### src/rtl/vc_drop_unit.sv
// Memory-response drop unit: after a pipeline squash it silently consumes the responses of
// requests already in flight. Optional drop statistics counter enabled by VC_DROP_UNIT_STATS_EN.
module vc_drop_unit #(
  parameter int p_msg_nbits = 32,
  parameter int p_max_out   = 4
) (
  input  logic                       clk,
  input  logic                       reset,
  input  logic                       domain,
  input  logic                       req_issue,
  output logic                       req_rdy,
  input  logic                       squash,
  input  logic                       in_resp_val,
  output logic                       in_resp_rdy,
  input  logic [p_msg_nbits-1:0]     in_resp_msg,
  output logic                       out_resp_val,
  input  logic                       out_resp_rdy,
  output logic [p_msg_nbits-1:0]     out_resp_msg,
  output logic [$clog2(p_max_out):0] num_out
`ifdef VC_DROP_UNIT_STATS_EN
  ,
  output logic [15:0]                num_dropped
`endif
);

  localparam int CW = $clog2(p_max_out) + 1;
  localparam logic [CW-1:0] MAX_OUT = CW'(p_max_out);
  localparam logic [CW-1:0] ONE     = CW'(1);

  typedef enum logic {PASS, DROP} state_e;

  state_e        state_q, state_d;
  logic [CW-1:0] out_q, out_d;
  logic [CW-1:0] drop_q, drop_d;
  logic          issue_ok;
  logic          accept;
  logic          acc_ok;
  logic [CW-1:0] issue_inc;
  logic [CW-1:0] acc_dec;

  // The domain input is a security label for the information-flow checker; no logic depends on it.
  logic unused_domain;
  assign unused_domain = domain;

  always_ff @(posedge clk or posedge reset) begin
    if (reset) begin
      state_q <= PASS;
      out_q   <= '0;
      drop_q  <= '0;
    end else begin
      state_q <= state_d;
      out_q   <= out_d;
      drop_q  <= drop_d;
    end
  end

  always_comb begin
    state_d      = state_q;
    out_d        = out_q;
    drop_d       = drop_q;
    req_rdy      = (out_q < MAX_OUT);
    out_resp_val = in_resp_val;
    in_resp_rdy  = out_resp_rdy;
    out_resp_msg = in_resp_msg;

    if (state_q == DROP) begin
      out_resp_val = 1'b0;
      in_resp_rdy  = 1'b1;
      out_resp_msg = '0;
    end

    issue_ok  = req_issue && req_rdy;
    accept    = in_resp_val && in_resp_rdy;
    // A response with nothing outstanding is a protocol error and must not underflow the counts.
    acc_ok    = accept && (out_q != '0);
    issue_inc = {{(CW-1){1'b0}}, issue_ok};
    acc_dec   = {{(CW-1){1'b0}}, acc_ok};

    out_d = out_q + issue_inc - acc_dec;

    // A squash drops everything older than this cycle; a same-cycle issue is on the new path.
    if (squash) begin
      drop_d = out_q - acc_dec;
    end else if ((state_q == DROP) && acc_ok) begin
      drop_d = drop_q - ONE;
    end

    state_d = (drop_d != '0) ? DROP : PASS;
  end

  assign num_out = out_q;

`ifdef VC_DROP_UNIT_STATS_EN
  logic [15:0] dropped_q;

  always_ff @(posedge clk or posedge reset) begin
    if (reset) begin
      dropped_q <= '0;
    end else if ((state_q == DROP) && acc_ok && (dropped_q != 16'hFFFF)) begin
      dropped_q <= dropped_q + 16'd1;
    end
  end

  assign num_dropped = dropped_q;
`endif

endmodule

### config.mk
export PLATFORM = ihp-sg13g2
export DESIGN_NAME = vc_drop_unit
export DESIGN_NICKNAME = d
export VERILOG_FILES = /design/src/rtl/vc_drop_unit.sv
export SDC_FILE = /design/constraint.sdc
export NUM_CORES = 1
export LEC_CHECK = 0
export ABC_AREA = 1
export BUFFER_PORTS_ARGS = -buffer_cell sg13g2_buf_4
export CORE_AREA = 18 18 81 84
export DETAILED_ROUTE_END_ITERATION = 10
export DIE_AREA = 0 0 99 102
export HOLD_SLACK_MARGIN = 0.06
export PLACE_DENSITY = 0.67
export SLEW_MARGIN = 20
export SYNTH_ARGS = -nofsm -noshare
export SYNTH_HDL_FRONTEND = slang
export SYNTH_SLANG_ARGS = --single-unit
export TNS_END_PERCENT = 20
### constraint.sdc
create_clock -name clk -period 1 [get_ports clk]
set_input_delay 0.2 -clock clk [delete_from_list [all_inputs] [get_ports clk]]
set_output_delay 0.2 -clock clk [all_outputs]
set_load 0.02 [all_outputs]
### ihp-sg13g2_excerpts/config.mk
# Excerpt of ihp-sg13g2/config.mk
# A value set with ?= is a default, which the design's own settings replace.
export DONT_USE_CELLS += \
sg13g2_lgcp_1 \
sg13g2_sighold \
sg13g2_slgcp_1 \
sg13g2_dfrbp_2
export CORE_MARGIN ?= 17.5
export PLACE_DENSITY ?= 0.65
export MIN_ROUTING_LAYER    ?= Metal2
export MAX_ROUTING_LAYER    ?= Metal5
### ihp-sg13g2_excerpts/tech.lef
# Excerpt of ihp-sg13g2/lef/sg13g2_tech.lef
LAYER Metal2
  TYPE ROUTING ;
  DIRECTION VERTICAL ;
  PITCH 0.48 ;
  WIDTH 0.20 ;
END Metal2
LAYER Metal3
  TYPE ROUTING ;
  DIRECTION HORIZONTAL ;
  PITCH 0.42 ;
  WIDTH 0.20 ;
END Metal3
LAYER Metal4
  TYPE ROUTING ;
  DIRECTION VERTICAL ;
  PITCH 0.48 ;
  WIDTH 0.20 ;
END Metal4
LAYER Metal5
  TYPE ROUTING ;
  DIRECTION HORIZONTAL ;
  PITCH 0.42 ;
  WIDTH 0.20 ;
END Metal5
# Excerpt of ihp-sg13g2/lef/sg13g2_stdcell.lef
SITE CoreSite
  CLASS CORE ;
  SIZE 0.48 BY 3.78 ;
END CoreSite
### ihp-sg13g2_excerpts/setRC.tcl
# Excerpt of ihp-sg13g2/setRC.tcl
# kohm/um and pF/um, for estimates until the routed wires are extracted.
set_layer_rc -layer Metal2 -resistance 2.53519E-03 -capacitance 1.69121E-04
set_layer_rc -layer Metal3 -resistance 1.54329E-03 -capacitance 1.82832E-04
set_layer_rc -layer Metal4 -resistance 6.31424E-04 -capacitance 1.66454E-04
set_layer_rc -layer Metal5 -resistance 6.84051E-04 -capacitance 8.57431E-05
set_wire_rc -signal -resistance 2.07259E-03 -capacitance 1.73072E-04
set_wire_rc -clock -resistance 2.48603E-03 -capacitance 1.44812E-04
### ihp-sg13g2_excerpts/cells.lib
/* An excerpt, not the whole library; the values are those that the flow read. Cells: for some kinds
   of gate, the type with the most total area after synthesis. It also covers part of the worst
   setup path after layout. Some of that path's arcs have their delay table, with only the index
   points near the path's slews and loads. The other tables are samples, cut to their first index
   points. Everything else is left out. */
/* ihp-sg13g2/lib/sg13g2_stdcell_typ_1p20V_25C.lib */
library (sg13g2_stdcell_typ_1p20V_25C) {
  delay_model : table_lookup;
  capacitive_load_unit (1,pf);
  leakage_power_unit : "1pW";
  time_unit : "1ns";
  voltage_unit : "1V";
  input_threshold_pct_fall : 50;
  input_threshold_pct_rise : 50;
  nom_temperature : 25;
  nom_voltage : 1.2;
  output_threshold_pct_fall : 50;
  output_threshold_pct_rise : 50;
  slew_lower_threshold_pct_fall : 20;
  slew_lower_threshold_pct_rise : 20;
  slew_upper_threshold_pct_fall : 80;
  slew_upper_threshold_pct_rise : 80;
  operating_conditions (sg13g2_stdcell_typ_1p20V_25C) {
    process : 1;
    temperature : 25;
    voltage : 1.2;
  }
  lu_table_template (TIMING_DELAY_7x7ds1) {
    variable_1 : input_net_transition;
    variable_2 : total_output_net_capacitance;
  }
  power_lut_template (passive_POWER_7x1ds1) {
    variable_1 : input_transition_time;
  }
  cell (sg13g2_a21oi_2) {
    area : 14.5152;
    cell_leakage_power : 228.946;
    pin (Y) {
      direction : "output";
      function : "!((A1*A2)+B1)";
    }
    pin (A1) {
      direction : "input";
      capacitance : 0.00581304;
    }
    pin (A2) {
      direction : "input";
      capacitance : 0.00608028;
    }
    pin (B1) {
      direction : "input";
      capacitance : 0.00564011;
    }
  }
  cell (sg13g2_buf_4) {
    area : 14.5152;
    pin (X) {
      direction : "output";
      function : "A";
      timing () {
        related_pin : "A";
        timing_sense : positive_unate;
        timing_type : combinational;
        cell_rise (TIMING_DELAY_7x7ds1) {
          index_1 ("0.0186, 0.0966");
          index_2 ("0.001, 0.0936, 0.156");
          values ( \
            "0.0708627, 0.146472, 0.190494", \
            "0.112562, 0.189354, 0.233147" \
          );
        }
        cell_fall (TIMING_DELAY_7x7ds1) {
          index_1 ("0.0186, 0.0966");
          index_2 ("0.001, 0.0936");
          values ( \
            "0.0624446, 0.126646", \
            "0.0998451, 0.165055" \
          );
        }
      }
    }
    pin (A) {
      direction : "input";
      capacitance : 0.00370215;
    }
  }
  cell (sg13g2_dfrbpq_1) {
    area : 48.9888;
    cell_leakage_power : 510.516;
    pin (Q) {
      direction : "output";
      function : "IQ";
    }
    pin (CLK) {
      direction : "input";
      capacitance : 0.00276968;
      internal_power () {
        rise_power (passive_POWER_7x1ds1) {
          index_1 ("0.0186, 0.0966");
          values ( \
            "0.0110468, 0.0106605" \
          );
        }
      }
    }
    pin (D) {
      direction : "input";
      capacitance : 0.00141962;
    }
    pin (RESET_B) {
      direction : "input";
      capacitance : 0.00508666;
    }
    ff (IQ,IQN) {
      clear : "RESET_B'";
      clocked_on : "CLK";
      next_state : "D";
    }
  }
  cell (sg13g2_dfrbpq_2) {
    area : 50.8032;
    pin (Q) {
      direction : "output";
      function : "IQ";
      timing () {
        related_pin : "CLK";
        timing_sense : non_unate;
        timing_type : rising_edge;
        cell_fall (TIMING_DELAY_7x7ds1) {
          index_1 ("0.0186, 0.0966");
          index_2 ("0.001, 0.0468");
          values ( \
            "0.166796, 0.229169", \
            "0.204373, 0.266674" \
          );
        }
      }
    }
    pin (CLK) {
      direction : "input";
      capacitance : 0.00277906;
    }
    pin (D) {
      direction : "input";
      capacitance : 0.00142328;
    }
    pin (RESET_B) {
      direction : "input";
      capacitance : 0.00513072;
    }
    ff (IQ,IQN) {
      clear : "RESET_B'";
      clocked_on : "CLK";
      next_state : "D";
    }
  }
  cell (sg13g2_inv_1) {
    area : 5.4432;
    cell_leakage_power : 63.0032;
    pin (Y) {
      direction : "output";
      function : "!(A)";
    }
    pin (A) {
      direction : "input";
      capacitance : 0.00286745;
    }
  }
  cell (sg13g2_nand2_1) {
    area : 7.2576;
    cell_leakage_power : 81.2456;
    pin (Y) {
      direction : "output";
      function : "!(A*B)";
    }
    pin (A) {
      direction : "input";
      capacitance : 0.00288593;
    }
    pin (B) {
      direction : "input";
      capacitance : 0.00297812;
    }
  }
  cell (sg13g2_nor2b_1) {
    area : 9.072;
    cell_leakage_power : 130.258;
    pin (Y) {
      direction : "output";
      function : "!(A+!B_N)";
      timing () {
        related_pin : "A";
        timing_sense : negative_unate;
        timing_type : combinational;
        cell_rise (TIMING_DELAY_7x7ds1) {
          index_1 ("0.0186, 0.0966");
          index_2 ("0.001, 0.0234");
          values ( \
            "0.035322, 0.168088", \
            "0.0582541, 0.20336" \
          );
        }
      }
    }
    pin (A) {
      direction : "input";
      capacitance : 0.00292348;
    }
    pin (B_N) {
      direction : "input";
      capacitance : 0.00226593;
    }
  }
}
=== Cells and area after synthesis, for the excerpt's cell types ===
{| class="wikitable"
|+ Instances and area
! cell type !! number !! total area (sq um)
|-
| dfrbpq_1 || 7 || 342.9
|-
| nor2b_1 || 33 || 299.4
|-
| nand2_1 || 15 || 108.9
|-
| a21oi_2 || 4 || 58.1
|-
| inv_1 || 9 || 49.0
|-
| other types (15) || 29 || 301.2
|-
| all cells || 97 || 1159.4
|}

=== Worst setup path after layout, arc by arc ===
Loads are pin plus wire capacitance. Wire resistance can move a delay away from a plain table lookup.

* Kind: register -> output
* Launch clock arrival: 0.1505 ns

{| class="wikitable"
|+ Arcs
! cell type !! arc !! edges !! wire delay to the input (ns) !! input slew (ns) !! fanout !! load capacitance (pF) !! arc delay (ns) !! arrival at the output (ns)
|-
| dfrbpq_2 || CLK to Q || rise to fall || 0.0000 || 0.0456 || 5 || 0.0232 || 0.2098 || 0.3604
|-
| buf_4 || A to X || fall to fall || 0.0001 || 0.0481 || 8 || 0.0322 || 0.0983 || 0.4588
|-
| buf_4 || A to X || fall to fall || 0.0002 || 0.0387 || 8 || 0.0392 || 0.0986 || 0.5576
|-
| nor2b_1 || A to Y || fall to rise || 0.0002 || 0.0436 || 1 || 0.0056 || 0.0710 || 0.6288
|-
| buf_4 || A to X || rise to rise || 0.0000 || 0.0669 || 1 || 0.0257 || 0.1169 || 0.7458
|}

* Arrival time: 0.7461 ns
* Data required time: 0.8000 ns
* Slack: 0.0539 ns

==> flow_metrics.env <==
export IMPL_path_clk_slew_ns=0.05
export IMPL_numCtsBuffers=3
export IMPL_final_nets=228
export IMPL_rsz0062_at_grt="yes"
export IMPL_min_period_ns=0.9461
export IMPL_muxShareOfSynthArea=0
export IMPL_max_slew_margin_rel=0.9183
export IMPL_clk_latency_ns=0.16
export IMPL_cts_hold_buf=0
export IMPL_num_io_pins=77
export IMPL_power_per_cell_area_nw_per_um2=902.6
export IMPL_cts_max_level=1
export IMPL_timing_rr_start="num_out[1]"
export IMPL_grt_pass1_wl_um=6674
export IMPL_clkSinkCount=7
export IMPL_final_common_cell="buf_4"
export IMPL_area_growth_syn_to_layout_pct=112.0
export IMPL_netlist_instances=97
export IMPL_syn_area_sq_um=1159
export IMPL_crit_type="reg -> out"
export IMPL_drv_cap=0
export IMPL_clock_path_buffers=2
export IMPL_wl_metal2_um=2882
export IMPL_synth_xor_area_frac=0.02504
export IMPL_ys_ff_latch=7
export IMPL_grt_pass1_vias=911
export IMPL_drive_above_1_share=0.6117
export IMPL_num_vias=879
export IMPL_final_cell_mix="buf_4 (80), nor2b_1 (25), nand2_1 (10)"
export IMPL_ys_warn_count=1
export IMPL_avgSynthCellArea_sq_um=11.95
export IMPL_min_from="squash"
export IMPL_regArea_sq_um=350.2
export IMPL_setup_slack_ns=0.05386
export IMPL_clock_skew_ns=0.004911
export IMPL_dr_first_iter_drc_count=69
export IMPL_antenna_found_initial=0
export IMPL_critPathLaunchType="register"
export IMPL_gr_total_overflow=0
export IMPL_place_ws_ns=-0.01492
export IMPL_setup_viol_count_final=0
export IMPL_finalNonFillerCells=188
export IMPL_path_max_fanout=8
export IMPL_viasPerCell=4.676
export IMPL_startpoint="state_q"
export IMPL_dieArea_sq_um=10100
export IMPL_p_leak_nw=123.1
export IMPL_taps=0
export IMPL_synth_seq_area_share=0.2958
export IMPL_drv_fanout=0
export IMPL_cp_end_kind="primary output"
export IMPL_post_route_period_util=0.9461
export IMPL_peakVddDrop_mv=7.048
export IMPL_highest_layer="Metal4"
export IMPL_dp_hpwl_um=4033
export IMPL_start_util=0.2891
export IMPL_yosys_area_share_simple=0.5008
export IMPL_fillCellCount=220
export IMPL_route_metal4_wl_um=55
export IMPL_required_ns=0.80
export IMPL_hold_path_class="in -> reg"
export IMPL_diodes=0
export IMPL_wire_per_inst_um=24.11
export IMPL_maxSlewViolCount=0
export IMPL_dr_pass1_iters=2
export IMPL_grt_use_total=0.06237
export IMPL_hold_viol=0
export IMPL_worstMarginPinSlew_ns=0.2049
export IMPL_die_height_um=102
export IMPL_dpl_cell_count=182
export IMPL_dieWidth_um=99
export IMPL_crit_arrival_ns=0.75
export IMPL_grt_max_degree=9
export IMPL_multi_input_area_sq_um=756.6
export IMPL_ant_nets=0
export IMPL_core_area_sq_um=4010
export IMPL_syn_nets=136
export IMPL_wl_um=4532
export IMPL_status="completed"
export IMPL_max_freq_mhz=1057
export IMPL_drc=0
export IMPL_rows=17
export IMPL_cts_tree="done"
export IMPL_synth_compound_area_share=0.08138
export IMPL_synth_comb_area_leader="simple AND/OR/NAND/NOR gates"
export IMPL_root_buffer="buf_2"
export IMPL_dr_wl_metal3_um=1593
export IMPL_numPortBuffers=75
export IMPL_synth_cell_types=20
export IMPL_gp_congestion=0.4956
registers in the layout, summed over array words and instances, names as in the netlist:
signal / cells
drop_q: 3
state_q: 1
num_out: 3
power by group:
part           switching (mW)  internal (mW)
registers              0.0576          0.563
clock network          0.0702         0.0623
logic                   0.750          0.716
stage by stage:
stage	util	setup TNS, ns	instance area, sq um	hold WS, ns	power, mW
after CTS	0.5910	0	2370	0.2375	2.125
after detailed placement	0.5778	-0.01492	2317	0.3929	1.954
after global routing	0.6131	-0.1976	2459	0.2575	2.383
after floorplan	-	0	1163	0.3154	1.325
final	0.6131	0	2459	0.2570	2.219
after global placement	0.5778	0	2317	0.3745	1.921
cell usage after synthesis, drive strengths merged:
cell type	instances	area, sq um
a21oi	6	76.20
nor2b	33	299.4
nand4	2	21.77
nand3	6	54.43
nand2b	2	18.14
inv	11	67.13
nor2	5	47.17
and2	1	9.072
xor2	1	14.52
dfrbpq	7	342.9
o21ai	2	18.14
buf	4	45.36
nor4	1	21.77
nand2	15	108.9
xnor2	1	14.52
timing repair:
| item | CTS | global route |
|---|---|---|
| setup buffers | 0 | 2 |
| endpoints found under the setup margin | 26 | 28 |
| pin swaps | 0 | 6 |
| resized for setup | 8 | 20 |
critical path, stage by stage (launching register included):
cell and delay [ns]:
dfrbpq_2 0.21, buf_4 0.10, buf_4 0.10, nor2b_1 0.07
buf_4 0.12
final cells by class:
class                      count  share of cell area
inverter                      11             0.02952
multi-input combinational     75              0.3077
sequential                     7              0.1424
timing repair buffer          91              0.5070
clock buffer                   3             0.01107
clock inverter                 1            0.002214
path summary, 6_finish.rpt:
| kind | end | slack, ns | cells after the start |
|---|---|---|---|
| max in group asynchronous | drop_q[2] | 0.56 | 2 |
| min reg2reg | num_out[0] | 0.38 | 3 |
| max | out_resp_msg[29] | 0.05 | 4 |
| min in group asynchronous | num_out[2] | 0.41 | 2 |
| min | drop_q[0] | 0.26 | 3 |
| max reg2reg | state_q | 0.06 | 9 |
cell families (layout without fill, tap and decap cells):
group           Yosys count  in the layout
simple gates             65             65
buf+inv                  15            106
compound gates            8              8
flops                     7              7
xor+xnor                  2              2
routing by layer:
metal	global-route usage	vias to the layer above
Metal5	0	-
Metal4	0	0
Metal3	0.07804	8
Metal2	0.1824	387
Metal1	-	484
(Power assumes the default switching activity.)
